<file path="config.mk">
export PLATFORM = asap7
export DESIGN_NAME = tanh_backprop_flat
export DESIGN_NICKNAME = d
export VERILOG_FILES = /design/src/rtl/tanh_backprop_if.sv /design/src/rtl/tanh_backprop.sv /design/src/flat_wrapper.sv
export SDC_FILE = /design/constraint.sdc
export NUM_CORES = 2
export LEC_CHECK = 0
export BUFFER_PORTS_ARGS = -buffer_cell BUFx2_ASAP7_75t_R
export CAP_MARGIN = 40
export CORE_UTILIZATION = 58
export CORNER = BC
export CTS_BUF_LIST = BUFx16f_ASAP7_75t_R
export CTS_CLUSTER_DIAMETER = 40
export DETAILED_ROUTE_END_ITERATION = 16
export PLACE_DENSITY = 0.77
export SLEW_MARGIN = 20
export SYNTH_ARGS = -nofsm -noshare
export SYNTH_HDL_FRONTEND = slang
export SYNTH_SLANG_ARGS = --single-unit
export TNS_END_PERCENT = 30
</file>
<file path="constraint.sdc">
# times in ps, capacitances in fF
create_clock -name clk -period 1660 [get_ports clk]
set_clock_uncertainty 15 [all_clocks]
set_input_delay 249 -clock clk [delete_from_list [all_inputs] [get_ports clk]]
set_output_delay 249 -clock clk [all_outputs]
set_load 10 [all_outputs]
</file>
<file path="src/rtl/tanh_backprop_if.sv">
// Operand/result handshake bundle for the tanh backward-pass unit.
// The master drives operands and result acceptance; the slave is the gradient block.
interface tanh_backprop_if #(
  parameter int WIDTH = 32
);
  logic                    in_valid;
  logic                    in_ready;
  logic signed [WIDTH-1:0] y_in;
  logic signed [WIDTH-1:0] err_in;
  logic                    out_valid;
  logic                    out_ready;
  logic signed [WIDTH-1:0] delta_out;
  logic signed [WIDTH-1:0] deriv_out;
  logic                    sat_flag;

  modport master (
    output in_valid, y_in, err_in, out_ready,
    input  in_ready, out_valid, delta_out, deriv_out, sat_flag
  );

  modport slave (
    input  in_valid, y_in, err_in, out_ready,
    output in_ready, out_valid, delta_out, deriv_out, sat_flag
  );
endinterface

</file>
<file path="src/rtl/tanh_backprop.sv">
// Local tanh gradient: delta = err * (1 - y^2) in signed fixed point.
// One shared signed multiplier is time-multiplexed across the SQ and MUL states.
module tanh_backprop #(
  parameter int WIDTH = 32,
  parameter int FL    = 24
) (
  input  logic          clk,
  input  logic          rst,
  tanh_backprop_if.slave bus
);

  localparam logic signed [WIDTH-1:0] ONE     = {{(WIDTH-FL-1){1'b0}}, 1'b1, {FL{1'b0}}};
  localparam logic signed [WIDTH-1:0] NEG_ONE = -ONE;

  typedef enum logic [1:0] {
    IDLE = 2'd0,
    SQ   = 2'd1,
    MUL  = 2'd2,
    DONE = 2'd3
  } state_t;

  // Clamping y to [-1, 1] bounds deriv to [0, 1], so delta can never exceed |err|.
  function automatic logic signed [WIDTH-1:0] clamp_unit(input logic signed [WIDTH-1:0] v);
    if (v > ONE)          return ONE;
    else if (v < NEG_ONE) return NEG_ONE;
    else                  return v;
  endfunction

  function automatic logic is_clamped(input logic signed [WIDTH-1:0] v);
    return (v > ONE) || (v < NEG_ONE);
  endfunction

  // Arithmetic shift floors toward -inf; no rounding is applied.
  function automatic logic signed [WIDTH-1:0] q_shift(input logic signed [2*WIDTH-1:0] p);
    return WIDTH'(p >>> FL);
  endfunction

  state_t                  state_q, state_d;
  logic signed [WIDTH-1:0] y_q, y_d;
  logic signed [WIDTH-1:0] err_q, err_d;
  logic signed [WIDTH-1:0] deriv_q, deriv_d;
  logic                    sat_q, sat_d;
  logic signed [WIDTH-1:0] delta_out_q, delta_out_d;
  logic signed [WIDTH-1:0] deriv_out_q, deriv_out_d;
  logic                    sat_out_q, sat_out_d;
  logic                    in_ready_q, in_ready_d;
  logic                    out_valid_q, out_valid_d;

  logic signed [WIDTH-1:0]   mul_a;
  logic signed [WIDTH-1:0]   mul_b;
  logic signed [2*WIDTH-1:0] prod;

  always_comb begin
    mul_a = err_q;
    mul_b = deriv_q;
    if (state_q == SQ) begin
      mul_a = y_q;
      mul_b = y_q;
    end
    prod = (2*WIDTH)'(mul_a) * (2*WIDTH)'(mul_b);
  end

  always_comb begin
    state_d     = state_q;
    y_d         = y_q;
    err_d       = err_q;
    deriv_d     = deriv_q;
    sat_d       = sat_q;
    delta_out_d = delta_out_q;
    deriv_out_d = deriv_out_q;
    sat_out_d   = sat_out_q;
    case (state_q)
      IDLE: begin
        if (bus.in_valid && in_ready_q) begin
          y_d     = clamp_unit(bus.y_in);
          sat_d   = is_clamped(bus.y_in);
          err_d   = bus.err_in;
          state_d = SQ;
        end
      end
      SQ: begin
        deriv_d = ONE - q_shift(prod);
        state_d = MUL;
      end
      // Result registers only change here so they hold through IDLE until the next result.
      MUL: begin
        delta_out_d = q_shift(prod);
        deriv_out_d = deriv_q;
        sat_out_d   = sat_q;
        state_d     = DONE;
      end
      DONE: begin
        if (bus.out_ready) state_d = IDLE;
      end
      default: state_d = IDLE;
    endcase
    in_ready_d  = (state_d == IDLE);
    out_valid_d = (state_d == DONE);
  end

  always_ff @(posedge clk) begin
    if (rst) begin
      state_q     <= IDLE;
      y_q         <= '0;
      err_q       <= '0;
      deriv_q     <= '0;
      sat_q       <= 1'b0;
      delta_out_q <= '0;
      deriv_out_q <= '0;
      sat_out_q   <= 1'b0;
      in_ready_q  <= 1'b1;
      out_valid_q <= 1'b0;
    end else begin
      state_q     <= state_d;
      y_q         <= y_d;
      err_q       <= err_d;
      deriv_q     <= deriv_d;
      sat_q       <= sat_d;
      delta_out_q <= delta_out_d;
      deriv_out_q <= deriv_out_d;
      sat_out_q   <= sat_out_d;
      in_ready_q  <= in_ready_d;
      out_valid_q <= out_valid_d;
    end
  end

  assign bus.in_ready  = in_ready_q;
  assign bus.out_valid = out_valid_q;
  assign bus.delta_out = delta_out_q;
  assign bus.deriv_out = deriv_out_q;
  assign bus.sat_flag  = sat_out_q;

endmodule
</file>
<file path="src/flat_wrapper.sv">
// flat-port wrapper written by rule: the top's interface ports become plain ports
module tanh_backprop_flat 
#(
  parameter int WIDTH = 32,
  parameter int FL    = 24
)
  (clk, rst, bus_in_valid, bus_y_in, bus_err_in, bus_out_ready, bus_in_ready, bus_out_valid, bus_delta_out, bus_deriv_out, bus_sat_flag);
  tanh_backprop_if #(.WIDTH(WIDTH)) bus_i ();
  input  logic clk;
  input  logic rst;
  input wire logic [$bits(bus_i.in_valid)-1:0] bus_in_valid;
  input wire logic [$bits(bus_i.y_in)-1:0] bus_y_in;
  input wire logic [$bits(bus_i.err_in)-1:0] bus_err_in;
  input wire logic [$bits(bus_i.out_ready)-1:0] bus_out_ready;
  output wire logic [$bits(bus_i.in_ready)-1:0] bus_in_ready;
  output wire logic [$bits(bus_i.out_valid)-1:0] bus_out_valid;
  output wire logic [$bits(bus_i.delta_out)-1:0] bus_delta_out;
  output wire logic [$bits(bus_i.deriv_out)-1:0] bus_deriv_out;
  output wire logic [$bits(bus_i.sat_flag)-1:0] bus_sat_flag;
  assign bus_i.in_valid = bus_in_valid;
  assign bus_i.y_in = bus_y_in;
  assign bus_i.err_in = bus_err_in;
  assign bus_i.out_ready = bus_out_ready;
  assign bus_in_ready = bus_i.in_ready;
  assign bus_out_valid = bus_i.out_valid;
  assign bus_delta_out = bus_i.delta_out;
  assign bus_deriv_out = bus_i.deriv_out;
  assign bus_sat_flag = bus_i.sat_flag;
  tanh_backprop #(.WIDTH(WIDTH), .FL(FL)) u_core (.clk(clk), .rst(rst), .bus(bus_i));
endmodule
</file>
* Word-level counts from Yosys, hierarchy flattened *
Cells that the tools add are included.
W data, S select, Z words.

storage, ports and cells
  flip-flop bits (word level) = 166
  bits of input ports = 68
  output and inout bits = 67
  word-level logic and storage cells = 30

operators by class
  $add $sub $neg = 1
  $mul = 1
  order comparisons = 2
  equality and inequality tests = 4
  mux-type cells = 7
  reductions and logical operators = 5

operator list
  operator                  number
  $mux W32                  4
  $mul A32 B32 Y56          1
  $gt A32 B26 Y1 const B    1
  $lt A32 B25 Y1 const B    1
  $sub A26 B32 Y32 const A  1
  $pmux W2 S4               1
  $eq A2 B2 Y1 const B      3
  $logic_not A2 Y1          2
  $mux W2                   2
  $eq A2 B1 Y1 const B      1
  $reduce_and A2 Y1         1
  $logic_and A1 B1 Y1       1
  $logic_or A1 B1 Y1        1

* Depth between registers and ports, before layout *
  depth in word-level cells = 4
  mapped depth = 45
  depth with buffers taken out = 35

* Worst setup path after synthesis *
OpenSTA, ideal clock, no wires.

  path type = reg-to-reg
  start point = reg u_core.state_q[1]
  end point = reg u_core.deriv_q[31]
  library setup time = 10.1 ps
  arrival = 1,088.0 ps
  required time = 1,634.9 ps
  path slack = 546.9 ps
  cell stages (with the launch flop) = 41
  buffers on the path = 9
  period minus slack after synthesis = 1,113.1 ps
  cell sequence = DFFHQNx1 BUFx2 NAND2x1 BUFx2 BUFx2 BUFx2 BUFx2 BUFx2 BUFx2 AOI21x1 BUFx2 NAND2x1 FAx1 FAx1 INVx1 FAx1 INVx1 FAx1 [5 not listed] FAx1 INVx1 FAx1 XOR2x2 NAND2x1 OR3x1 OA21x2 OA211x2 AND3x1 AO22x1 XOR2x2 INVx1 OR4x1 OR5x1 BUFx3 AOI211x1 XNOR2x2 OA211x2

between the ends
  cells in the longest elaborated chain, start to end = 4
  elaborated cells between the ends (all ways) = 5
  those cells by class = add/sub (1); mul (1); eq/ne (1); mux (2)

ends and longest elaborated chain
  element                   line                                      RTL
  start: declaration        tanh_backprop.sv:38                       state_t state_q, state_d;
  start signal: assignment  tanh_backprop.sv:114                      state_q <= state_d;
  $eq A2 B1 Y1 (*)          tanh_backprop.sv:56, tanh_backprop.sv:72
  $mux W32                  tanh_backprop.sv:56                       if (state_q == SQ) begin
  $mul A32 B32 Y56          tanh_backprop.sv:60                       prod = (2*WIDTH)'(mul_a) * (2*WIDTH)'(mul_b);
  $sub A26 B32 Y32          tanh_backprop.sv:82                       deriv_d = ONE - q_shift(prod);
  end signal: assignment    tanh_backprop.sv:117                      deriv_q <= deriv_d;
  end: declaration          tanh_backprop.sv:41                       logic signed [WIDTH-1:0] deriv_q, deriv_d;

Mark *: on every way between the ends. The rest lies on a longest branch, timed or not.
A chain may end at the register's enable or synchronous reset.

* Final worst setup path *
  start point = reg u_core.state_q[0]
  end point = reg u_core.deriv_q[25]

Same word-level chain as after synthesis.

==> results.cfg <==
[setup_path]
critPathKind = register to register
rr_worst_depth = 36
crit_path_frequent_cell = FAx1
end_kind = register
required_ps = 1684
path_max_fanout = 56
crit_family = adder cells
path_buf_inv = 11
max_stage_delay_ps = 96
cp.depth = 36
critPathArrivalTime_ps = 1350
reg2reg_slack_ps = 334
startpoint_type = register
startpoint = u_core.state_q[0]
rr_startpoint = u_core.state_q[0]
reg2reg_to = u_core.deriv_q[25]
endpoint = u_core.deriv_q[25]
crit_slowest_cell = DFFHQNx1

[route]
num_vias = 41200
wl_mm = 13.0
dr.pass1.iters = 7
drc = 0
viasPerCell = 7.10
drtIter0Drc = 972
ant_nets = 0
wl_per_cell_um = 2.24

[sta]
final.min_clock_period_ps = 1326
max_slew_margin_pct = 37.0
rsz0062_at_grt = false
final.period_utilization_pct = 79.9
fin_tns_setup_ps = 0
setup-violations-final = 0
drv_slew = 0
max_freq_ghz = 0.754
setup_ws_ps = 334
tightestPinTransition_ps = 201
finalHoldViolCount = 0

[logic_synthesis]
yosys_warnings = 1
syn_avg_cell_area_um2 = 0.107
syn_area_um2 = 588
ys_seq_elements = 160
synth_fp_nets = 6525
ys_seq_area_share_pct = 7.93
synth.distinct_cells = 41
synth_cells = 5520

[layout]
nets = 6510
layout-drive-gt1-share_pct = 31.3
diodes = 0
area_growth_pct = 3.44

[min_path]
hold_depth = 1
hold_path.class = register to register

[clock_tree]
numCtsBuffers = 17
cts.sinks = 160
cts_buffer_depth = 2
worstSkewPairLatency_ps = 51
clockRootBuffer = BUFx16f
ctsResizeCount = 0
clk_pin_slew_ps = 10
cts_tree = built
hold_buffers = 0
cts_htree_levels = 4
post-cts-setup-buffers = 0

[floorplan]
die_w_um = 33.8
rows = 117
die_h_um = 33.8
start_util_pct = 58.6
io_pins = 135
design.die.area_um2 = 1150
design.core.area_um2 = 1000

[grt]
grt_pass1_wl_mm = 20.9
grt_usage_pct = 14.1
grt_overflow_total = 0
grt_max_degree = 67
grt_pass1_vias = 41200

[run]
max_cap_violations = 0

[placement]
preCtsSetupSlack_ps = 371
dp_hpwl_mm = 11.0
place_congestion = 0.656
port_buffers = 134

[status]
status = completed
==> cells by family after synthesis <==
family / count (synthesis) / synth area share, %
simple gates: 1555 / 23.5
fa+ha+maj: 1031 / 34.6
compound gates: 469 / 9.06
xor+xnor: 318 / 8.68
flops: 160 / 7.93
buf+inv: 1987 / 16.2
==> cell usage after synthesis <==
master	number	area share (%)
AND2x2	790	12
AND3x1	110	1.6
AND4x1	25	0.43
AND5x1	4	0.079
AND5x2	2	0.099
AO211x2	4	0.16
AO21x1	103	1.5
AO21x2	2	0.035
AO221x1	3	0.074
AO22x1	30	0.67
AO22x2	1	0.025
AO31x2	2	0.079
AO32x1	2	0.040
AOI211x1	11	0.33
AOI21x1	106	2.1
AOI22x1	5	0.12
BUFx2	272	3.4
BUFx3	3	0.045
BUFx6f	3	0.074
DFFHQNx1	160	7.9
FAx1	937	33
INVx1	1707	13
INVx2	1	0.0099
INVx4	1	0.015
MAJx2	94	2.1
NAND2x1	391	5.8
NAND3x1	7	0.19
NOR2x1	94	1.4
NOR3x1	4	0.11
OA211x2	130	2.6
OA21x2	45	0.78
OA222x2	1	0.030
OA31x2	2	0.074
OAI21x1	22	0.44
OR2x2	59	0.88
OR3x1	32	0.48
OR4x1	27	0.47
OR5x1	10	0.20
XNOR2x1	3	0.089
XNOR2x2	208	5.7
XOR2x2	107	2.9
==> stage by stage <==
stage               area, um2  hold WS, ps  instances  util, %
global route              609         30.6       5811     60.6
CTS                       608         29.3       5809     60.5
floorplan                 588         25.6       5520        -
finish                    609         29.0       5811     60.6
global placement          590         27.2       5712     58.7
detailed placement        600         29.2       5777     59.7
==> state kept, by name, summed over array words and instances (netlist names), 2 cells and up <==
register,cells
u_core.bus.delta_out,32
u_core.bus.deriv_out,32
u_core.deriv_q,32
u_core.err_q,32
u_core.state_q,2
u_core.y_q,26
==> how the worst min path moves through the flow <==
stage | end | slack (ps) | startpoint
finish | u_core.sat_q | 29 | u_core.sat_q
global route | u_core.sat_q | 31 | u_core.sat_q
CTS | u_core.sat_q | 29 | u_core.sat_q
detailed placement | u_core.sat_q | 29 | u_core.sat_q
global placement | u_core.sat_q | 27 | u_core.sat_q
floorplan | u_core.sat_q | 26 | u_core.sat_q
==> routing by layer <==
layer	global-route usage (%)	routed length, um	part of all wire [%]
M7	0	7	0.054
M2	31.0	3770	29
M3	31.9	7220	55
M6	0	3	0.023
M4	2.28	1610	12
M5	2.74	410	3.1
==> layout by cell type (no fill, tap or decap), types with 24 or more instances in the layout <==
| cell type | netlist | routed |
|---|---|---|
| DFFHQNx1 | 160 | 160 |
| BUFx16f | 0 | 24 |
| AND4x1 | 25 | 25 |
| OA21x2 | 45 | 45 |
| AND2x2 | 790 | 790 |
| AOI21x1 | 106 | 106 |
| AO21x1 | 103 | 103 |
| NOR2x1 | 94 | 94 |
| OA211x2 | 130 | 130 |
| BUFx6f | 3 | 63 |
| NAND2x1 | 391 | 390 |
| FAx1 | 937 | 937 |
| XOR2x2 | 107 | 107 |
| OR3x1 | 32 | 32 |
| OR2x2 | 59 | 59 |
| AO22x1 | 30 | 30 |
| OR4x1 | 27 | 26 |
| MAJx2 | 94 | 94 |
| INVx1 | 1707 | 1706 |
| BUFx2 | 272 | 134 |
| XNOR2x2 | 208 | 208 |
| BUFx3 | 3 | 42 |
| AND3x1 | 110 | 110 |
==> area by class of cell <==
| cell class | instances | area [um2] |
|---|---|---|
| multi-input cells | 3373 | 446 |
| fillers | 5241 | 396 |
| inverters | 1709 | 74.8 |
| flip-flops and latches | 160 | 46.7 |
| repair buffers | 244 | 24.2 |
| well taps | 293 | 8.54 |
| clock buffers | 19 | 6.09 |
| clock inverters | 13 | 1.81 |
Power is left out: the tool's default activity adds up to more than one toggle a clock period on the data nets, which glitch-free logic cannot reach.
